Note: the PDK is modified. The flow below ran on ASAP7 with modified .lib files, in which the cells' delays, pin capacitances and power were randomly rescaled. The results are therefore not those of the original ASAP7. The other PDK files (.lef, .gds, wire RC) are unchanged.

`config.mk`:
```
export PLATFORM = asap7
export DESIGN_NAME = display_scan_ctrl
export DESIGN_NICKNAME = d
export VERILOG_FILES = /design/src/rtl/display_pkg.sv /design/src/rtl/display_slot_timer.sv /design/src/rtl/display_scan_ctrl.sv
export SDC_FILE = /design/constraint.sdc
export NUM_CORES = 1
export LEC_CHECK = 0
export ABC_CLOCK_PERIOD_IN_PS = 860
export BUFFER_PORTS_ARGS = -buffer_cell BUFx2_ASAP7_75t_R
export CAP_MARGIN = 30
export CORE_UTILIZATION = 55
export CORNER = WC
export DETAILED_ROUTE_END_ITERATION = 6
export PLACE_DENSITY = 0.77
export SYNTH_ARGS = -nofsm -noshare
export SYNTH_HDL_FRONTEND = slang
export SYNTH_HIERARCHICAL = 1
export SYNTH_MINIMUM_KEEP_SIZE = 0
export SYNTH_SLANG_ARGS = --single-unit
export WC_NLDM_LIB_FILES = /design/modified/asap7sc7p5t_AO_RVT_SS_nldm_211120.lib /design/modified/asap7sc7p5t_INVBUF_RVT_SS_nldm_220122.lib /design/modified/asap7sc7p5t_OA_RVT_SS_nldm_211120.lib /design/modified/asap7sc7p5t_SIMPLE_RVT_SS_nldm_211120.lib /design/modified/asap7sc7p5t_SEQ_RVT_SS_nldm_220123.lib
```
`constraint.sdc`:
```
# times in ps, capacitances in fF
create_clock -name clk -period 860 [get_ports clk]
set_input_delay 172 -clock clk [delete_from_list [all_inputs] [get_ports clk]]
set_output_delay 172 -clock clk [all_outputs]
set_load 1 [all_outputs]
```
`src/rtl/display_pkg.sv`:
```
// Shared types and default parameters for the multiplexed seven-segment scan controller.
package display_pkg;

  localparam int DEF_NUM_DIGITS   = 4;
  localparam int DEF_REFRESH_DIV  = 50000;
  localparam int DEF_BLANK_CYCLES = 16;

  typedef logic [3:0] nibble_t;

  typedef enum logic {
    S_BLANK = 1'b0,
    S_SHOW  = 1'b1
  } scan_state_t;

endpackage

```
`src/rtl/display_slot_timer.sv`:
```
// Free-running per-slot counter with terminal-count strobes for the scan FSM.
module display_slot_timer
  import display_pkg::*;
#(
  parameter int REFRESH_DIV  = DEF_REFRESH_DIV,
  parameter int BLANK_CYCLES = DEF_BLANK_CYCLES
) (
  input  logic clk,
  input  logic rst_n,
  output logic slot_start_o,
  output logic blank_end_o,
  output logic pre_slot_end_o,
  output logic slot_end_o
);

  localparam int CNT_W = $clog2(REFRESH_DIV);

  logic [CNT_W-1:0] cnt_q;
  logic [CNT_W-1:0] cnt_d;

  assign slot_start_o   = (cnt_q == '0);
  assign blank_end_o    = (cnt_q == CNT_W'(BLANK_CYCLES - 1));
  // One cycle ahead of slot_end so registered outputs can land on the last cycle.
  assign pre_slot_end_o = (cnt_q == CNT_W'(REFRESH_DIV - 2));
  assign slot_end_o     = (cnt_q == CNT_W'(REFRESH_DIV - 1));

  assign cnt_d = slot_end_o ? '0 : cnt_q + CNT_W'(1);

  always_ff @(posedge clk or negedge rst_n) begin
    if (!rst_n) cnt_q <= '0;
    else        cnt_q <= cnt_d;
  end

endmodule

```
`src/rtl/display_scan_ctrl.sv`:
```
// Seven-segment scan controller: frame-coherent shadow register, blank/show slot FSM,
// registered nibble and active-low anode outputs.
module display_scan_ctrl
  import display_pkg::*;
#(
  parameter int NUM_DIGITS   = DEF_NUM_DIGITS,
  parameter int REFRESH_DIV  = DEF_REFRESH_DIV,
  parameter int BLANK_CYCLES = DEF_BLANK_CYCLES
) (
  input  logic                    clk,
  input  logic                    rst_n,
  input  logic [4*NUM_DIGITS-1:0] value,
  input  logic                    load,
  input  logic [NUM_DIGITS-1:0]   digit_en,
  output logic [3:0]              nib_out,
  output logic [NUM_DIGITS-1:0]   an_n,
  output logic                    frame_done
);

  localparam int IDX_W = $clog2(NUM_DIGITS);
  localparam logic [IDX_W-1:0] LAST_IDX = IDX_W'(NUM_DIGITS - 1);

  scan_state_t state_q, state_d;
  logic [IDX_W-1:0]        idx_q, idx_d;
  logic [4*NUM_DIGITS-1:0] stage_q, stage_d;
  logic [4*NUM_DIGITS-1:0] shadow_q, shadow_d;
  logic                    pending_q, pending_d;
  nibble_t                 nib_out_q, nib_out_d;
  logic [NUM_DIGITS-1:0]   an_n_q, an_n_d;
  logic                    frame_done_q, frame_done_d;

  logic slot_start, blank_end, pre_slot_end, slot_end, frame_end;

  display_slot_timer #(
    .REFRESH_DIV  (REFRESH_DIV),
    .BLANK_CYCLES (BLANK_CYCLES)
  ) u_timer (
    .clk            (clk),
    .rst_n          (rst_n),
    .slot_start_o   (slot_start),
    .blank_end_o    (blank_end),
    .pre_slot_end_o (pre_slot_end),
    .slot_end_o     (slot_end)
  );

  assign frame_end = slot_end && (idx_q == LAST_IDX);

  always_comb begin
    state_d      = state_q;
    idx_d        = idx_q;
    stage_d      = stage_q;
    shadow_d     = shadow_q;
    pending_d    = pending_q;
    nib_out_d    = nib_out_q;
    frame_done_d = pre_slot_end && (idx_q == LAST_IDX);

    case (state_q)
      S_BLANK: begin
        if (slot_start) nib_out_d = shadow_q[{idx_q, 2'b00} +: 4];
        if (blank_end)  state_d = S_SHOW;
      end
      S_SHOW: begin
        if (slot_end) begin
          state_d = S_BLANK;
          idx_d   = (idx_q == LAST_IDX) ? '0 : idx_q + IDX_W'(1);
        end
      end
      default: state_d = S_BLANK;
    endcase

    if (load) begin
      stage_d   = value;
      pending_d = 1'b1;
    end

    // A load on the boundary cycle itself is forwarded straight into the shadow copy.
    if (frame_end) begin
      if (load)           shadow_d = value;
      else if (pending_q) shadow_d = stage_q;
      pending_d = 1'b0;
    end
  end

  for (genvar gi = 0; gi < NUM_DIGITS; gi++) begin : g_anode
    assign an_n_d[gi] = !((state_d == S_SHOW) && (idx_d == IDX_W'(gi)) && digit_en[gi]);
  end

  always_ff @(posedge clk or negedge rst_n) begin
    if (!rst_n) begin
      state_q      <= S_BLANK;
      idx_q        <= '0;
      stage_q      <= '0;
      shadow_q     <= '0;
      pending_q    <= 1'b0;
      nib_out_q    <= '0;
      an_n_q       <= '1;
      frame_done_q <= 1'b0;
    end else begin
      state_q      <= state_d;
      idx_q        <= idx_d;
      stage_q      <= stage_d;
      shadow_q     <= shadow_d;
      pending_q    <= pending_d;
      nib_out_q    <= nib_out_d;
      an_n_q       <= an_n_d;
      frame_done_q <= frame_done_d;
    end
  end

  assign nib_out    = nib_out_q;
  assign an_n       = an_n_q;
  assign frame_done = frame_done_q;

endmodule

```
`asap7_excerpts/config.mk`:
```
# From asap7/config.mk (excerpt)
# The design's config.mk overrides what is set with ?=.
export DONT_USE_CELLS          = *x1p*_ASAP7* *xp*_ASAP7*
export DONT_USE_CELLS          += SDF* ICG*
export IO_PLACER_H             ?= M4
export IO_PLACER_V             ?= M5
export MIN_ROUTING_LAYER       ?= M2
export MIN_CLK_ROUTING_LAYER   ?= M4
export MAX_ROUTING_LAYER       ?= M7
```
`asap7_excerpts/tech.lef`:
```
# From asap7/lef/asap7_tech_1x_201209.lef (excerpt)
LAYER M1
  TYPE ROUTING ;
  DIRECTION VERTICAL ;
  PITCH 0.036 ;
  WIDTH 0.018 ;
END M1
LAYER M2
  TYPE ROUTING ;
  DIRECTION HORIZONTAL ;
  WIDTH 0.018 ;
  PITCH 0.045 0.036 ;
END M2
LAYER M3
  TYPE ROUTING ;
  DIRECTION VERTICAL ;
  PITCH 0.036 ;
  WIDTH 0.018 ;
END M3
LAYER M4
  TYPE ROUTING ;
  DIRECTION HORIZONTAL ;
  PITCH 0.048 ;
  WIDTH 0.024 ;
END M4
LAYER M5
  TYPE ROUTING ;
  DIRECTION VERTICAL ;
  PITCH 0.048 ;
  WIDTH 0.024 ;
END M5
LAYER M6
  TYPE ROUTING ;
  DIRECTION HORIZONTAL ;
  PITCH 0.064 ;
  WIDTH 0.032 ;
END M6
LAYER M7
  TYPE ROUTING ;
  DIRECTION VERTICAL ;
  PITCH 0.064 ;
  WIDTH 0.032 ;
  TYPE ROUTING ;
  DIRECTION VERTICAL ;
END M7
# From asap7/lef/asap7sc7p5t_28_R_1x_220121a.lef (excerpt)
SITE asap7sc7p5t
  CLASS CORE ;
  SIZE 0.054 BY 0.270 ;
END asap7sc7p5t
```
`asap7_excerpts/setRC.tcl`:
```
# From asap7/setRC.tcl (excerpt)
# Resistance in kohm and capacitance in fF, per um of wire. Final timing uses extracted values instead.
set_layer_rc -layer M2 -resistance 4.62311E-02 -capacitance 1.84542E-01
set_layer_rc -layer M3 -resistance 3.63251E-02 -capacitance 1.53955E-01
set_layer_rc -layer M4 -resistance 2.03083E-02 -capacitance 1.89434E-01
set_layer_rc -layer M5 -resistance 1.93005E-02 -capacitance 1.71593E-01
set_layer_rc -layer M6 -resistance 1.18619E-02 -capacitance 1.76146E-01
set_layer_rc -layer M7 -resistance 1.25311E-02 -capacitance 1.47030E-01
set_wire_rc -signal -resistance 3.23151E-02 -capacitance 1.73323E-01
set_wire_rc -clock -resistance 5.13971E-02 -capacitance 1.44549E-01
```
`asap7_excerpts/modified/cells.lib`:
```
/* modified .lib (not the original values) */
/* An excerpt, not the whole library; the values are the modified ones that the flow read. It holds,
   for a selection of cell families, the type with the most instances after synthesis (run 1). Some
   cells of the worst setup path after synthesis (run 1) are included. Some of that path's arcs have
   their delay table, with only the index points near the path's slews and loads. Of an arc's
   conditions, only those that set its delay on the path are kept. Further tables are examples, with
   their first few index points only. Units and nominal conditions, the same in each file, are given
   once. Everything else is left out. */
/* /design/modified/asap7sc7p5t_AO_RVT_SS_nldm_211120.lib (modified) */
library (asap7sc7p5t_AO_RVT_SS_nldm_211120) {
  delay_model : table_lookup;
  capacitive_load_unit (1,ff);
  leakage_power_unit : "1pW";
  time_unit : "1ps";
  voltage_unit : "1V";
  nom_voltage : 0.63;
  lu_table_template (delay_template_7x7_x1) {
    variable_1 : input_net_transition;
    variable_2 : total_output_net_capacitance;
  }
  cell (AO211x2_ASAP7_75t_R) {
    area : 0.23328;
    pin (Y) {
      direction : output;
      function : "(A1 * A2) + (B) + (C)";
      max_capacitance : 92.16;
      timing () {
        related_pin : "C";
        timing_sense : positive_unate;
        timing_type : combinational;
        when : "(A1 * !A2 * !B)";
        cell_fall (delay_template_7x7_x1) {
          index_1 ("5, 10, 20, 40");
          index_2 ("2.88, 5.76");
          values ( \
            "30.3513, 36.9388", \
            "31.1713, 37.7535", \
            "33.0615, 39.6466", \
            "37.1917, 43.7728" \
          );
        }
      }
    }
    pin (A1) {
      direction : input;
      capacitance : 0.674835;
      rise_capacitance : 0.667586;
      fall_capacitance : 0.674835;
    }
    pin (A2) {
      direction : input;
      capacitance : 0.635182;
      rise_capacitance : 0.631574;
      fall_capacitance : 0.635182;
    }
    pin (B) {
      direction : input;
      capacitance : 0.614402;
      rise_capacitance : 0.60761;
      fall_capacitance : 0.614402;
    }
    pin (C) {
      direction : input;
      capacitance : 0.646183;
      rise_capacitance : 0.646183;
      fall_capacitance : 0.64453;
    }
  }
  cell (AO21x1_ASAP7_75t_R) {
    area : 0.08748;
    leakage_power () {
      value : 925.431;
    }
    pin (Y) {
      direction : output;
      function : "(A1 * A2) + (B)";
      max_capacitance : 46.08;
    }
    pin (A1) {
      direction : input;
      capacitance : 0.411605;
      rise_capacitance : 0.411605;
      fall_capacitance : 0.405648;
    }
    pin (A2) {
      direction : input;
      capacitance : 0.422602;
      rise_capacitance : 0.422411;
      fall_capacitance : 0.422602;
    }
    pin (B) {
      direction : input;
      capacitance : 0.423313;
      rise_capacitance : 0.420273;
      fall_capacitance : 0.423313;
    }
  }
}
/* /design/modified/asap7sc7p5t_INVBUF_RVT_SS_nldm_220122.lib (modified) */
library (asap7sc7p5t_INVBUF_RVT_SS_nldm_211120) {
  lu_table_template (delay_template_7x7_x1) {
    variable_1 : input_net_transition;
    variable_2 : total_output_net_capacitance;
  }
  cell (BUFx3_ASAP7_75t_R) {
    area : 0.08748;
    leakage_power () {
      value : 2149.93;
    }
    pin (Y) {
      direction : output;
      function : "A";
      max_capacitance : 92.16;
    }
    pin (A) {
      direction : input;
      capacitance : 0.546568;
      rise_capacitance : 0.54652;
      fall_capacitance : 0.546568;
    }
  }
  cell (BUFx4f_ASAP7_75t_R) {
    area : 0.11664;
    pin (Y) {
      direction : output;
      function : "A";
      max_capacitance : 184.32;
      timing () {
        related_pin : "A";
        timing_sense : positive_unate;
        timing_type : combinational;
        cell_fall (delay_template_7x7_x1) {
          index_1 ("10, 20, 40");
          index_2 ("5.76, 11.52");
          values ( \
            "38.5386, 47.8373", \
            "42.8527, 52.1508", \
            "51.1642, 60.4555" \
          );
        }
      }
    }
    pin (A) {
      direction : input;
      capacitance : 0.882209;
      rise_capacitance : 0.882209;
      fall_capacitance : 0.88147;
    }
  }
  cell (INVx1_ASAP7_75t_R) {
    area : 0.04374;
    leakage_power () {
      value : 629.371;
    }
    pin (Y) {
      direction : output;
      function : "!A";
      max_capacitance : 46.08;
      timing () {
        related_pin : "A";
        timing_sense : negative_unate;
        timing_type : combinational;
        cell_rise (delay_template_7x7_x1) {
          index_1 ("20, 40, 80");
          index_2 ("1.44, 2.88");
          values ( \
            "12.6181, 18.4688", \
            "16.9005, 23.2507", \
            "22.6809, 31.4521" \
          );
        }
      }
    }
    pin (A) {
      direction : input;
      capacitance : 0.463013;
      rise_capacitance : 0.463013;
      fall_capacitance : 0.46249;
    }
  }
}
/* /design/modified/asap7sc7p5t_OA_RVT_SS_nldm_211120.lib (modified) */
library (asap7sc7p5t_OA_RVT_SS_nldm_211120) {
  lu_table_template (delay_template_7x7_x1) {
    variable_1 : input_net_transition;
    variable_2 : total_output_net_capacitance;
  }
  power_lut_template (power_template_7x7_x1) {
    variable_1 : input_transition_time;
    variable_2 : total_output_net_capacitance;
  }
  cell (OA21x2_ASAP7_75t_R) {
    area : 0.10206;
    leakage_power () {
      value : 1447.49;
    }
    pin (Y) {
      direction : output;
      function : "(A1 * B) + (A2 * B)";
      max_capacitance : 92.16;
      timing () {
        related_pin : "B";
        timing_sense : positive_unate;
        timing_type : combinational;
        when : "(A1 * !A2)";
        cell_rise (delay_template_7x7_x1) {
          index_1 ("20, 40");
          index_2 ("1.44, 2.88");
          values ( \
            "26.7809, 31.1842", \
            "30.5425, 34.9432" \
          );
        }
      }
      internal_power () {
        related_pin : "B";
        when : "(!A1 * A2)";
        rise_power (power_template_7x7_x1) {
          index_1 ("5, 10, 20");
          index_2 ("1.44, 2.88");
          values ( \
            "0.14729, 0.15376", \
            "0.145229, 0.151471", \
            "0.141748, 0.147401" \
          );
        }
      }
    }
    pin (A1) {
      direction : input;
      capacitance : 0.523265;
      rise_capacitance : 0.518498;
      fall_capacitance : 0.523265;
    }
    pin (A2) {
      direction : input;
      capacitance : 0.553782;
      rise_capacitance : 0.553782;
      fall_capacitance : 0.552988;
    }
    pin (B) {
      direction : input;
      capacitance : 0.54224;
      rise_capacitance : 0.54224;
      fall_capacitance : 0.536058;
    }
  }
}
/* /design/modified/asap7sc7p5t_SIMPLE_RVT_SS_nldm_211120.lib (modified) */
library (asap7sc7p5t_SIMPLE_RVT_SS_nldm_211120) {
  lu_table_template (delay_template_7x7_x1) {
    variable_1 : input_net_transition;
    variable_2 : total_output_net_capacitance;
  }
  power_lut_template (power_template_7x7_x1) {
    variable_1 : input_transition_time;
    variable_2 : total_output_net_capacitance;
  }
  cell (AND2x2_ASAP7_75t_R) {
    area : 0.08748;
    leakage_power () {
      value : 1377.66;
    }
    pin (Y) {
      direction : output;
      function : "(A * B)";
      max_capacitance : 92.16;
    }
    pin (A) {
      direction : input;
      capacitance : 0.429596;
      rise_capacitance : 0.429596;
      fall_capacitance : 0.419668;
    }
    pin (B) {
      direction : input;
      capacitance : 0.470772;
      rise_capacitance : 0.470292;
      fall_capacitance : 0.470772;
    }
  }
  cell (AND4x1_ASAP7_75t_R) {
    area : 0.10206;
    pin (Y) {
      direction : output;
      function : "(A * B * C * D)";
      max_capacitance : 46.08;
      timing () {
        related_pin : "A";
        timing_sense : positive_unate;
        timing_type : combinational;
        cell_rise (delay_template_7x7_x1) {
          index_1 ("80, 160, 320");
          index_2 ("0.72, 1.44");
          values ( \
            "63.9155, 71.2181", \
            "79.5203, 86.9538", \
            "102.731, 110.567" \
          );
        }
      }
    }
    pin (A) {
      direction : input;
      capacitance : 0.530939;
      rise_capacitance : 0.530307;
      fall_capacitance : 0.530939;
    }
    pin (B) {
      direction : input;
      capacitance : 0.490503;
      rise_capacitance : 0.490503;
      fall_capacitance : 0.482047;
    }
    pin (C) {
      direction : input;
      capacitance : 0.487017;
      rise_capacitance : 0.487017;
      fall_capacitance : 0.477089;
    }
    pin (D) {
      direction : input;
      capacitance : 0.505422;
      rise_capacitance : 0.505422;
      fall_capacitance : 0.49421;
    }
  }
  cell (NAND2x1_ASAP7_75t_R) {
    area : 0.08748;
    leakage_power () {
      value : 907.711;
    }
    pin (Y) {
      direction : output;
      function : "(!A) + (!B)";
      max_capacitance : 46.08;
      timing () {
        related_pin : "B";
        timing_sense : negative_unate;
        timing_type : combinational;
        cell_rise (delay_template_7x7_x1) {
          index_1 ("20, 40");
          index_2 ("0.72, 1.44, 2.88");
          values ( \
            "16.6706, 21.2037, 30.2736", \
            "21.9502, 27.9183, 37.2614" \
          );
        }
      }
      internal_power () {
        related_pin : "B";
        rise_power (power_template_7x7_x1) {
          index_1 ("5, 10, 20");
          index_2 ("0.72, 1.44, 2.88");
          values ( \
            "0.153286, 0.15808, 0.161568", \
            "0.14699, 0.152994, 0.157152", \
            "0.142102, 0.14534, 0.151402" \
          );
        }
      }
    }
    pin (A) {
      direction : input;
      capacitance : 0.850907;
      rise_capacitance : 0.850907;
      fall_capacitance : 0.821026;
    }
    pin (B) {
      direction : input;
      capacitance : 0.850488;
      rise_capacitance : 0.850404;
      fall_capacitance : 0.850488;
    }
  }
  cell (NOR2x1_ASAP7_75t_R) {
    area : 0.08748;
    leakage_power () {
      value : 1190.23;
    }
    pin (Y) {
      direction : output;
      function : "(!A * !B)";
      max_capacitance : 46.08;
      timing () {
        related_pin : "A";
        timing_sense : negative_unate;
        timing_type : combinational;
        cell_rise (delay_template_7x7_x1) {
          index_1 ("5, 10");
          index_2 ("0.72, 1.44");
          values ( \
            "9.76129, 13.0164", \
            "10.9038, 14.183" \
          );
        }
      }
    }
    pin (A) {
      direction : input;
      capacitance : 0.883793;
      rise_capacitance : 0.858306;
      fall_capacitance : 0.883793;
    }
    pin (B) {
      direction : input;
      capacitance : 0.898315;
      rise_capacitance : 0.898315;
      fall_capacitance : 0.896695;
    }
  }
  cell (OR4x1_ASAP7_75t_R) {
    area : 0.10206;
    leakage_power () {
      value : 557.793;
    }
    pin (Y) {
      direction : output;
      function : "(A) + (B) + (C) + (D)";
      max_capacitance : 46.08;
      timing () {
        related_pin : "C";
        timing_sense : positive_unate;
        timing_type : combinational;
        cell_fall (delay_template_7x7_x1) {
          index_1 ("10, 20, 40");
          index_2 ("2.88, 5.76");
          values ( \
            "45.4095, 55.7781", \
            "46.5658, 56.9327", \
            "48.7136, 59.0709" \
          );
        }
      }
    }
    pin (A) {
      direction : input;
      capacitance : 0.570608;
      rise_capacitance : 0.570608;
      fall_capacitance : 0.567705;
    }
    pin (B) {
      direction : input;
      capacitance : 0.525176;
      rise_capacitance : 0.518585;
      fall_capacitance : 0.525176;
    }
    pin (C) {
      direction : input;
      capacitance : 0.521029;
      rise_capacitance : 0.512885;
      fall_capacitance : 0.521029;
    }
    pin (D) {
      direction : input;
      capacitance : 0.540694;
      rise_capacitance : 0.53075;
      fall_capacitance : 0.540694;
    }
  }
  cell (TIEHIx1_ASAP7_75t_R) {
    area : 0.04374;
    leakage_power () {
      value : 0.58683;
    }
    pin (H) {
      direction : output;
      function : "1";
    }
  }
  cell (XOR2x2_ASAP7_75t_R) {
    area : 0.16038;
    leakage_power () {
      value : 2764.89;
    }
    pin (Y) {
      direction : output;
      function : "(A * !B) + (!A * B)";
      max_capacitance : 92.16;
      timing () {
        related_pin : "A";
        timing_sense : positive_unate;
        timing_type : combinational;
        when : "!B";
        cell_rise (delay_template_7x7_x1) {
          index_1 ("5, 10, 20");
          index_2 ("1.44, 2.88");
          values ( \
            "30.1288, 35.6977", \
            "31.4573, 37.0143", \
            "33.7459, 39.3026" \
          );
        }
      }
    }
    pin (A) {
      direction : input;
      capacitance : 0.677804;
      rise_capacitance : 0.626806;
      fall_capacitance : 0.677804;
    }
    pin (B) {
      direction : input;
      capacitance : 0.720925;
      rise_capacitance : 0.720925;
      fall_capacitance : 0.714522;
    }
  }
}
/* /design/modified/asap7sc7p5t_SEQ_RVT_SS_nldm_220123.lib (modified) */
library (asap7sc7p5t_SEQ_RVT_SS_nldm_220123) {
  lu_table_template (delay_template_7x7) {
    variable_1 : input_net_transition;
    variable_2 : total_output_net_capacitance;
  }
  power_lut_template (passive_power_template_7x1) {
    variable_1 : input_transition_time;
  }
  cell (DFFASRHQNx1_ASAP7_75t_R) {
    area : 0.37908;
    leakage_power () {
      value : 3003.29;
    }
    pin (QN) {
      direction : output;
      function : "IQN";
      max_capacitance : 46.08;
      timing () {
        related_pin : "CLK";
        timing_sense : non_unate;
        timing_type : rising_edge;
        cell_rise (delay_template_7x7) {
          index_1 ("5, 10");
          index_2 ("1.44, 2.88, 5.76, 11.52");
          values ( \
            "93.5669, 108.667, 133.66, 177.108", \
            "95.6464, 110.742, 135.734, 179.185" \
          );
        }
      }
    }
    pin (CLK) {
      direction : input;
      capacitance : 0.355865;
      rise_capacitance : 0.355865;
      fall_capacitance : 0.355385;
      internal_power () {
        when : "(!D * !RESETN * !SETN * !QN)";
        rise_power (passive_power_template_7x1) {
          index_1 ("5, 10, 20");
          values ( \
            "0.282316, 0.280226, 0.276914" \
          );
        }
      }
    }
    pin (D) {
      direction : input;
      capacitance : 0.432805;
      rise_capacitance : 0.432805;
      fall_capacitance : 0.427788;
    }
    pin (RESETN) {
      direction : input;
      capacitance : 0.5773;
      rise_capacitance : 0.5773;
      fall_capacitance : 0.574874;
    }
    pin (SETN) {
      direction : input;
      capacitance : 0.841656;
      rise_capacitance : 0.841656;
      fall_capacitance : 0.841238;
    }
    ff (IQN,IQNN) {
      clear : "!SETN";
      clocked_on : "CLK";
      next_state : "!D";
      preset : "!RESETN";
    }
  }
}
```
The following results are with the modified .lib, not the original.
## Word level (Yosys, flattened, before mapping)

Cells that the tools add are included.
Widths: inputs -> output; s select.

| operators by class | value |
|---|---|
| add/sub/neg operators | 2 |
| $mul | 0 |
| div/mod/pow operators | 0 |
| magnitude comparators | 0 |
| eq/ne operators | 7 |
| shift operators | 1 |
| mux-type cells | 11 |
| bitwise logic cells | 1 |
| reductions and logical operators | 20 |

Operators by type and width:

| operator | number |
|---|---|
| $mux 16 | 3 |
| $eq 16x16->1 const B | 2 |
| $add 16x1->16 const B | 1 |
| $eq 16x4->1 const B | 1 |
| $logic_not 16->1 | 1 |
| $shiftx 16x5->4 | 1 |
| $logic_and 1x1->1 | 10 |
| $eq 2x2->1 const B | 3 |
| $mux 2 | 3 |
| $logic_not 1->1 | 4 |
| $mux 1 | 4 |
| $reduce_and 2->1 | 2 |
| $reduce_bool 2->1 | 2 |
| $add 2x1->2 const B | 1 |
| $eq 2x1->1 const B | 1 |
| $logic_not 2->1 | 1 |
| $pmux 1 s2 | 1 |
| $not 1->1 | 1 |

| word-level totals | value |
|---|---|
| flip-flop bits (word level) | 61 |
| latch bits | 0 |
| RAM bits | 0 |
| bits in read-only memories | 0 |
| bits of input ports | 23 |
| output and inout bits | 9 |
| logic and storage cells | 51 |
| memories | 0 |

## Logic depth before layout (Yosys ltp)

Gate-level depths: netlist (run 1).

| depth | value |
|---|---|
| depth in word-level cells | 8 |
| depth in mapped cells | 9 |
| depth with buffers taken out | 9 |

## By module

Netlist (run 1), hierarchy kept.

By module, submodules not included:

| module | times used | cells each | area each (µm²) | sequential area each (µm²) |
|---|---|---|---|---|
| display_scan_ctrl | 1 | 196 | 30.356 | 17.059 |
| display_slot_timer | 1 | 71 | 11.693 | 6.065 |

## Least setup slack after synthesis (run 1)

No wires, ideal clock.

| timing | value |
|---|---|
| kind | register to register |
| from | reg u_timer.cnt_q[10] |
| to | reg shadow_q[11] |
| arrival | 405.3 ps |
| required time | 823.1 ps |
| path slack | 417.8 ps |
| stages on the path, launching flop included | 10 |
| cell sequence | DFFASRHQNx1 AND4x1 NAND2x1 OR4x1 INVx1 INVx1 AO211x2 BUFx4f NAND2x1 OA21x2 |

| between the ends | value |
|---|---|
| longest elaborated chain between the ends | 3 |

Ends and longest elaborated chain:

| item | line | source |
|---|---|---|
| start, declared | display_slot_timer.sv:18 | `logic [CNT_W-1:0] cnt_q;` |
| start signal, assigned | display_slot_timer.sv:31 | `else cnt_q <= cnt_d;` |
| $eq 16x16->1 | display_slot_timer.sv:25 | `assign slot_end_o = (cnt_q == CNT_W'(REFRESH_DIV - 1));` |
| named net slot_end | display_scan_ctrl.sv:32 | `logic slot_start, blank_end, pre_slot_end, slot_end, frame_end;` |
| $logic_and 1x1->1 | display_scan_ctrl.sv:46 | `assign frame_end = slot_end && (idx_q == LAST_IDX);` |
| $reduce_and 2->1 (no line) | n/a |  |
| end signal, assigned | display_scan_ctrl.sv:102 | `shadow_q <= shadow_d;` |
| end, declared | display_scan_ctrl.sv:26 | `logic [4*NUM_DIGITS-1:0] shadow_q, shadow_d;` |

The timed path passes the listed nets, and every way through them passes these cells.
A chain may end at the register's enable or synchronous reset.

## Final worst setup path (run 1)

| timing | value |
|---|---|
| from | reg u_timer.cnt_q[10] |
| to | reg shadow_q[5] |

The elaborated chain is that of the path after synthesis.

## Cells and area after synthesis (run 1), for the excerpt's cell types

Instances and area:

| cell | number | total area (µm²) |
|---|---|---|
| DFFASRHQNx1 | 61 | 23.124 |
| NAND2x1 | 28 | 2.449 |
| INVx1 | 27 | 1.181 |
| OA21x2 | 23 | 2.347 |
| NOR2x1 | 21 | 1.837 |
| BUFx3 | 20 | 1.750 |
| AO21x1 | 19 | 1.662 |
| OR4x1 | 8 | 0.816 |
| XOR2x2 | 7 | 1.123 |
| AND2x2 | 7 | 0.612 |
| AND4x1 | 2 | 0.204 |
| TIEHIx1 | 2 | 0.087 |
| AO211x2 | 1 | 0.233 |
| BUFx4f | 1 | 0.117 |
| other types (12) | 40 | 4.505 |
| total | 267 | 42.049 |

## Worst setup path after synthesis (run 1), arc by arc

No wires, ideal clock.

| launch | value |
|---|---|
| kind | register to register |
| launch clock arrival | 0.0 ps |

Arcs:

| cell | pins | edge in and out | input slew (ps) | load (fF) | cell delay (ps) | arrival at the output (ps) |
|---|---|---|---|---|---|---|
| DFFASRHQNx1 | CLK to QN | rise to rise | 0.0 | 3.71 | 113.8 | 113.8 |
| AND4x1 | A to Y | rise to rise | 82.1 | 1.38 | 71.0 | 184.8 |
| NAND2x1 | A to Y | rise to fall | 37.0 | 1.05 | 18.6 | 203.4 |
| OR4x1 | C to Y | fall to fall | 19.0 | 3.36 | 48.2 | 251.6 |
| INVx1 | A to Y | fall to rise | 30.7 | 1.80 | 16.5 | 268.0 |
| INVx1 | A to Y | rise to fall | 21.1 | 2.21 | 13.5 | 281.5 |
| AO211x2 | C to Y | fall to fall | 16.5 | 4.17 | 35.4 | 316.9 |
| BUFx4f | A to Y | fall to fall | 23.1 | 6.72 | 45.7 | 362.6 |
| NAND2x1 | B to Y | fall to rise | 28.6 | 0.54 | 17.7 | 380.2 |
| OA21x2 | B to Y | rise to rise | 27.4 | 0.43 | 25.1 | 405.3 |

| end of the path | value |
|---|---|
| arrival | 405.3 ps |
| required time | 823.1 ps |
| path slack | 417.8 ps |

The following results are with the modified .lib, not the original.
==> results.json, run 1 <==
{
  "fp-row-count": 32,
  "synth.distinct_cells": 26,
  "drt_iter0_drc": 69,
  "slew_headroom_pct": 50.70,
  "die_h_um": 10.74,
  "drc_errors": 0,
  "drive_gt1_share_pct": 27.43,
  "startpoint_type": "flop",
  "p_per_area_nw_per_um2": 2468,
  "cts.sinks": 61,
  "timing.rr.end": "shadow_q[5]",
  "synth_seq_cells": 61,
  "fin_tns_setup_ps": 0,
  "rsz0062_at_grt": "no",
  "vias_per_cell": 6.094,
  "cp_data_arrival_time_ps": 569,
  "synth.top_cell.area_share_pct": 54.99,
  "cts_tree": "done",
  "finalSetupViolations": 0,
  "reg2reg_setup_slack_ps": 366,
  "grt_pass1_wl_um": 1032,
  "cts_buffers": 9,
  "worst_pin_slew_ps": 157.8,
  "grt_pass1_vias": 2275,
  "clockRootBuffer": "BUFx2",
  "ir_drop_v": 0.0006652,
  "slowest_stage": "DFFASRHQNx1",
  "postCtsSetupBuffers": 0,
  "synth_top_area_cell": "DFFASRHQNx1",
  "synthTopCellsByArea": "DFFASRHQNx1 (55%), NAND2x1 (5.8%), OA21x2 (5.6%), NOR2x1 (4.4%), BUFx3 (4.2%)",
  "fillers": 421,
  "ios": 32,
  "period_share_pct": 57.46,
  "report.final.slew_viol_count": 0,
  "syn_inst": 267,
  "dieWidth_um": 10.74,
  "initial_core_util_pct": 55.98,
  "area_growth_pct": 14.15,
  "vias": 2523,
  "avgRoutedWirePerCell_um": 1.481,
  "ys.warnings.count": 33,
  "dieArea_um2": 115.4,
  "multiInputGateArea_um2": 15.21,
  "fmax_mhz": 2024,
  "grt_max_degree": 34,
  "timing.critical_path.buf_inv": 2,
  "synth_area_um2": 42.05,
  "outcome": "complete, no violations",
  "path_depth": 8,
  "cts_buffer_depth": 2,
  "hold_viol_final": 0,
  "portBuffers": 31,
  "cts_resized": 0,
  "hold_path.class": "primary input to asynchronous set/reset pin",
  "mostFrequentLayoutCells": "DFFASRHQNx1 (61), TIEHIx1 (61), BUFx2 (39)",
  "crit_fanout": 32,
  "async_reset_ff_share_pct": 100.0,
  "hold_buffers": 0,
  "place_area_um2": 46.58,
  "drtPass1Iterations": 2,
  "clkLatencyLatePin_ps": 108,
  "nNetsFinal": 368,
  "slowest_delay_ps": 137,
  "dp_hpwl_um": 445,
  "syn_avg_cell_area_um2": 0.1575,
  "wirelength_um": 613,
  "cap_viol_max_count": 0,
  "r2r_start": "u_timer/cnt_q[10]",
  "cts.reportedPaths.clkPinSlew_ps": 53,
  "core_area_um2": 75.12,
  "r2r.worst_path.cells": 8,
  "p_leak_nw": 306.3,
  "grt_usage_pct": 7.075,
  "antenna_cells": 0,
  "ys_seq_area_share_pct": 54.99,
  "crit_family": "simple AND/OR/NAND/NOR gates",
  "ant_nets": 0,
  "path_cells": "AND4x1, NAND2x1, OR4x1, INVx1, INVx1, AO211x2, NAND2x1, OA21x2",
  "synth_top_flop_cell": "DFFASRHQNx1",
  "grt_overflow": 0,
  "final-seq-area_um2": 23.12,
  "clock_skew_ps": 11.84,
  "crit_path_end_kind": "flop",
  "crit_type": "flop to flop",
  "fin_crit_ps": 494.2,
  "fin_area_um2": 48.00,
  "cp.required_ps": 935,
  "globalplace.congestion": 0.5392,
  "ctsHtreeMaxLevel": 3
}
==> state kept, by name (all words and copies together) (netlist names) <==
name           cells
shadow_q          16
stage_q           16
u_timer/cnt_q     16
an_n               4
nib_out            4
idx_q              2
frame_done         1
pending_q          1
state_q            1
==> power breakdown <==
part | internal [W] | leakage (nW) | switching, W
clock network | 0.0000148 | 17.1 | 0.0000207
registers | 0.0000695 | 111 | 0.00000155
logic | 0.00000577 | 178 | 0.00000575
total | 0.0000901 | 306 | 0.0000280
==> metrics by stage <==
stage	hold slack (ps)	cells	power [W]	setup slack [ps]	util (%)
after global placement	86.84	398	0.00008471	395.7	62.01
final	73.31	414	0.0001185	365.8	63.90
after detailed placement	88.82	398	0.00008490	387.6	62.01
after CTS	70.47	414	0.0001191	371.2	63.90
after floorplan	82.00	326	0.00008339	417.8	-
after global routing	66.86	414	0.0001223	351.5	63.90
==> layout make-up <==
type / instances / area share (%)
clock buffers: 11 / 2.096
clock inverters: 5 / 0.8505
inverters: 27 / 2.461
multi-input cells: 151 / 31.68
flip-flops and latches: 61 / 48.18
well taps: 64 / 3.888
tie cells: 61 / 5.559
repair buffers: 34 / 5.286
==> layer usage <==
layer | GRT usage, % | part of all wire (%) | routed length [um] | up-vias
M6 | 0 | 0 | 0 | 0
M3 | 12.49 | 46 | 280 | 159
M5 | 2.311 | 2.3 | 14 | 0
M2 | 17.60 | 40 | 244 | 1385
M7 | 0 | 0 | 0 | -
M1 | - | - | - | 964
M4 | 2.905 | 12 | 73 | 15
==> Yosys cell counts, types with 7 or more instances <==
cell type    instances
AND2x2               7
INVx1               27
AND3x1               7
OR4x1                8
BUFx3               20
OA21x2              23
AO21x1              19
OR3x1                7
DFFASRHQNx1         61
NAND2x1             28
XOR2x2               7
OAI21x1              7
NOR2x1              21
==> cells by family after synthesis <==
| kind of cell | synth area share (%) |
|---|---|
| AOI/OAI and AO/OA | 14.32 |
| xor gates and xnor gates | 3.051 |
| buffers and inverters | 8.634 |
| DFF | 54.99 |
| other | 0.2080 |
| and+or+nand+nor | 18.79 |
==> worst max-delay path by stage <==
stage / to / from / slack (ps)
global placement: shadow_q[11] / u_timer/cnt_q[10] / 396
finish: shadow_q[5] / u_timer/cnt_q[10] / 366
global route: shadow_q[15] / u_timer/cnt_q[10] / 352
CTS: shadow_q[5] / u_timer/cnt_q[10] / 371
floorplan: shadow_q[11] / u_timer/cnt_q[10] / 418
detailed placement: shadow_q[15] / u_timer/cnt_q[10] / 388
Power figures use the tool's default switching activity.
==> inputs of run 2 (changes only) <==
- ABC_CLOCK_PERIOD_IN_PS: 860 -> 500
- clock period: 860 -> 500 ps (I/O delays scaled with it)
The following results are with the modified .lib, not the original.
==> results.json, run 2 (synthesized netlist as in run 1, its figures left out) <==
{
  "hold_path.class": "primary input to flop",
  "crit_type": "flop to flop",
  "rsz0062_at_grt": "no",
  "report.final.slew_viol_count": 0,
  "p_leak_nw": 327.5,
  "wirelength_um": 615,
  "fp-row-count": 32,
  "drtPass1Iterations": 3,
  "path_depth": 8,
  "period_share_pct": 95.05,
  "postLayoutCoreUtil_pct": 65.26,
  "slowest_stage": "DFFASRHQNx1",
  "setup_ws_ps": 24.77,
  "hold_viol_final": 0,
  "globalplace.congestion": 0.5337,
  "grt_overflow": 0,
  "fin_crit_ps": 475.2,
  "fillers": 407,
  "cts.sinks": 61,
  "clock_skew_ps": 11.12,
  "crit_family": "simple AND/OR/NAND/NOR gates",
  "ctsHtreeMaxLevel": 3,
  "startpoint_type": "flop",
  "clockRootBuffer": "BUFx2",
  "core_area_um2": 75.12,
  "fin_area_um2": 49.02,
  "drive_gt1_share_pct": 29.25,
  "use_m3_pct": 13.96,
  "crit_path_end_kind": "flop",
  "vias": 2535,
  "timing.critical_path.buf_inv": 2,
  "cts_buffers": 9,
  "cp.required_ps": 573,
  "dieWidth_um": 10.74,
  "avgRoutedWirePerCell_um": 1.454,
  "antenna_cells": 0,
  "routed-wl-m3_um": 297,
  "slowest_delay_ps": 122,
  "use_m2_pct": 17.27,
  "dp_hpwl_um": 460.1,
  "top_usage_layer": "M2",
  "cts_buffer_depth": 2,
  "grt_usage_pct": 7.277,
  "vias_per_cell": 5.993,
  "portBuffers": 31,
  "grt_pass1_vias": 2515,
  "mostFrequentLayoutCells": "DFFASRHQNx1 (61), TIEHIx1 (61), BUFx2 (40)",
  "drt-m2-wl_um": 244,
  "ir_drop_v": 0.001190,
  "cts.reportedPaths.clkPinSlew_ps": 52,
  "grt_pass1_wl_um": 1071,
  "fin_tns_setup_ps": 0,
  "slew_headroom_pct": 33.54,
  "worst_pin_slew_ps": 212.7,
  "dp_slack_ps": 45.18,
  "grt_use_m4_pct": 2.654,
  "dp.cells": 407,
  "p_per_area_nw_per_um2": 4318,
  "nNetsFinal": 378,
  "outcome": "complete, no violations",
  "crit_fanout": 32,
  "fmax_mhz": 2104,
  "holdPathStages": 2,
  "die_h_um": 10.74,
  "cap_viol_max_count": 0,
  "r2r.worst_path.cells": 8,
  "cts_resized": 0,
  "place_area_um2": 47.37,
  "drt_iter0_drc": 64,
  "dieArea_um2": 115.4,
  "reg_top3": "shadow_q (16), stage_q (16), u_timer/cnt_q (16)",
  "cp_data_arrival_time_ps": 548,
  "clkLatencyLatePin_ps": 106,
  "drc_errors": 0,
  "ios": 32,
  "wl_m4_um": 58,
  "cts_tree": "done",
  "path_cells": "AND4x1, NAND2x1, OR4x1, INVx1, INVx1, AO211x2, NAND2x1, OA21x2",
  "ant_nets": 0,
  "grt_max_degree": 45,
  "stdcell_count": 423,
  "area_growth_pct": 16.57,
  "finalSetupViolations": 0,
  "initial_core_util_pct": 55.98
}
[run 2: area by class of cell]
class | count | area, um2 | share of cell area (%)
tie | 61 | 2.668 | 5.443
clock buffer | 13 | 1.414 | 2.885
multi-input combinational | 151 | 15.21 | 31.02
sequential | 61 | 23.12 | 47.17
timing repair buffer | 44 | 3.397 | 6.930
tap | 64 | 1.866 | 3.807
inverter | 27 | 1.181 | 2.409
clock inverter | 2 | 0.1604 | 0.3272
[run 2: final timing paths]
kind	start	endpoint	slack, ps
setup / recovery	u_timer/cnt_q[4]	shadow_q[4]	25
hold / removal	value[14]	stage_q[14]	12
setup reg to reg	u_timer/cnt_q[4]	shadow_q[4]	25
hold reg to reg	pending_q	pending_q	84
max in group asynchronous	rst_n	stage_q[1]	323
min in group asynchronous	rst_n	stage_q[8]	13
[run 2: layer usage]
metal | vias up | part of all wire (%)
M7 | - | 0
M4 | 20 | 9.4
M2 | 1420 | 40
M3 | 112 | 48
M6 | 0 | 0
M5 | 0 | 2.4
M1 | 983 | -
[run 2: worst register-to-register path, stage delays in order, from the launching register on]
cell and delay [ps]:
DFFASRHQNx1 122, AND4x1 71, NAND2x1 21, OR4x1 51
INVx1 19, INVx1 15, AO211x2 75, NAND2x1 41
OA21x2 28
[run 2: report_power, final]
group	leakage (nW)	total, W	internal [W]	switching (W)
Sequential	111	0.000122	0.000120	0.00000269
Combinational	196	0.0000200	0.00000998	0.00000984
Clock	20.1	0.0000692	0.0000354	0.0000338
Total	327	0.000212	0.000165	0.0000464
[run 2: what timing repair did]
item,in CTS,in global routing
setup buffers,0,0
endpoints found under the setup margin,0,0
endpoints found under the hold margin,0,1
hold buffers,0,1
[run 2: stage by stage]
| step | hold slack (ps) | power (W) |
|---|---|---|
| 3_3_place_gp | 85.28 | 0.0001455 |
| 4_1_cts | 8.556 | 0.0002123 |
| 2_1_floorplan | 52.02 | 0.0001432 |
| 3_5_place_dp | 87.07 | 0.0001458 |
| 5_1_grt | 1.318 | 0.0002183 |
| 6_report | 11.62 | 0.0002117 |
==> inputs of run 3 (changes only) <==
- RECOVER_POWER: default -> 50
The following results are with the modified .lib, not the original.
==> results.json, run 3 (synthesized netlist as in run 1, its figures left out) <==
{
  "outcome": "complete, no violations",
  "rsz0062_at_grt": "no",
  "cts_buffers": 9,
  "grt_pass1_vias": 2515,
  "avgRoutedWirePerCell_um": 1.454,
  "crit_fanout": 32,
  "ir_drop_v": 0.001190,
  "ant_nets": 0,
  "dp_hpwl_um": 460.1,
  "cts_tree": "done",
  "drive_gt1_share_pct": 29.25,
  "area_growth_pct": 16.47,
  "slew_headroom_pct": 4.469,
  "initial_core_util_pct": 55.98,
  "cts.reportedPaths.clkPinSlew_ps": 52,
  "seqPwrFrac_pct": 57.9,
  "crit_type": "flop to flop",
  "startpoint_type": "flop",
  "worst_pin_slew_ps": 305.7,
  "clock_skew_ps": 11.12,
  "hold_buffers": 0,
  "report.final.slew_viol_count": 0,
  "die_h_um": 10.74,
  "fmax_mhz": 2105,
  "nNetsFinal": 378,
  "grt_max_degree": 45,
  "swShare_pct": 21.90,
  "dieWidth_um": 10.74,
  "fin_tns_setup_ps": 0,
  "fin_crit_ps": 475.2,
  "portBuffers": 31,
  "drc_errors": 0,
  "power.internal_w": 0.0001650,
  "p_switching_w": 0.00004635,
  "core_area_um2": 75.12,
  "crit_path_end_kind": "flop",
  "cts.sinks": 61,
  "hold_path.class": "primary input to flop",
  "grt_overflow": 0,
  "vias_per_cell": 5.991,
  "clkLatencyLatePin_ps": 106,
  "cp_data_arrival_time_ps": 548,
  "cts_buffer_depth": 2,
  "mostFrequentLayoutCells": "DFFASRHQNx1 (61), TIEHIx1 (61), BUFx2 (43)",
  "grt_pass1_wl_um": 1071,
  "dieArea_um2": 115.4,
  "wirelength_um": 615,
  "globalplace.congestion": 0.5337,
  "clkPwrFrac_pct": 32.7,
  "ios": 32,
  "cp.required_ps": 573,
  "reg_top3": "shadow_q (16), stage_q (16), u_timer/cnt_q (16)",
  "finalSetupViolations": 0,
  "period_share_pct": 95.03,
  "vias": 2534,
  "setup_ws_ps": 24.83,
  "postCtsSetupBuffers": 0,
  "hold_viol_final": 0,
  "antenna_cells": 0,
  "clockRootBuffer": "BUFx2",
  "cts_resized": 0,
  "cap_viol_max_count": 0,
  "drtPass1Iterations": 3,
  "drt_iter0_drc": 64,
  "finalPower_w": 0.0002117,
  "grt_usage_pct": 7.277,
  "p_leak_nw": 326.4,
  "dp_slack_ps": 45.18,
  "fp-row-count": 32,
  "ctsHtreeMaxLevel": 3,
  "p_per_area_nw_per_um2": 4322,
  "combinationalPowerShare_pct": 9.4
}
## run 3: cell count changes in the layout (fill, tap and decap cells not counted)
cell   before  now
BUFx2      40   43
BUFx3      13   10
## run 3: final cells by class
type | instances | area, um2
clock buffers | 13 | 1.414
clock inverters | 2 | 0.1604
fillers | 407 | 26.14
inverters | 27 | 1.181
multi-input cells | 151 | 15.21
flip-flops and latches | 61 | 23.12
well taps | 64 | 1.866
tie cells | 61 | 2.668
repair buffers | 44 | 3.353
## run 3: worst paths after layout
check / slack [ps] / endpoint / cells past startpoint / startpoint
worst min-delay path: 12 / stage_q[14] / 2 / value[14]
worst max register to register: 25 / shadow_q[4] / 8 / u_timer/cnt_q[4]
worst min register to register: 84 / pending_q / 1 / pending_q
worst max-delay path: 25 / shadow_q[4] / 8 / u_timer/cnt_q[4]
max in group asynchronous: 249 / stage_q[1] / 2 / rst_n
min in group asynchronous: 43 / stage_q[8] / 1 / rst_n
## run 3: routing by layer
metal | vias up | global-route usage (%) | wire length (um)
M7 | - | 0 | 0
M6 | 0 | 0 | 0
M5 | 0 | 2.124 | 15
M4 | 20 | 2.654 | 58
M3 | 112 | 13.96 | 297
M2 | 1419 | 17.27 | 244
M1 | 983 | - | -
## run 3: metrics by stage
step | utilization, % | std cells | area (um2) | hold slack, ps
floorplan | - | 326 | 44.63 | 52.02
global placement | 63.06 | 407 | 47.37 | 85.28
detailed placement | 63.06 | 407 | 47.37 | 87.07
CTS | 65.16 | 422 | 48.95 | 8.556
global route | 65.20 | 423 | 48.97 | 1.318
finish | 65.20 | 423 | 48.97 | 11.61
## run 3: power groups by stage
stage                     Sequential (W)   Clock, W  Combinational, W
after floorplan                 0.000126          0         0.0000176
after global placement          0.000126          0         0.0000196
after detailed placement        0.000126          0         0.0000198
after CTS                       0.000122  0.0000700         0.0000199
after global routing            0.000123  0.0000741         0.0000215
final                           0.000122  0.0000692         0.0000200
## run 3: critical path, stage by stage (launching register included)
cell and delay, ps:
DFFASRHQNx1 122, AND4x1 71, NAND2x1 20, OR4x1 51, INVx1 19, INVx1 15
AO211x2 74, NAND2x1 36, OA21x2 28
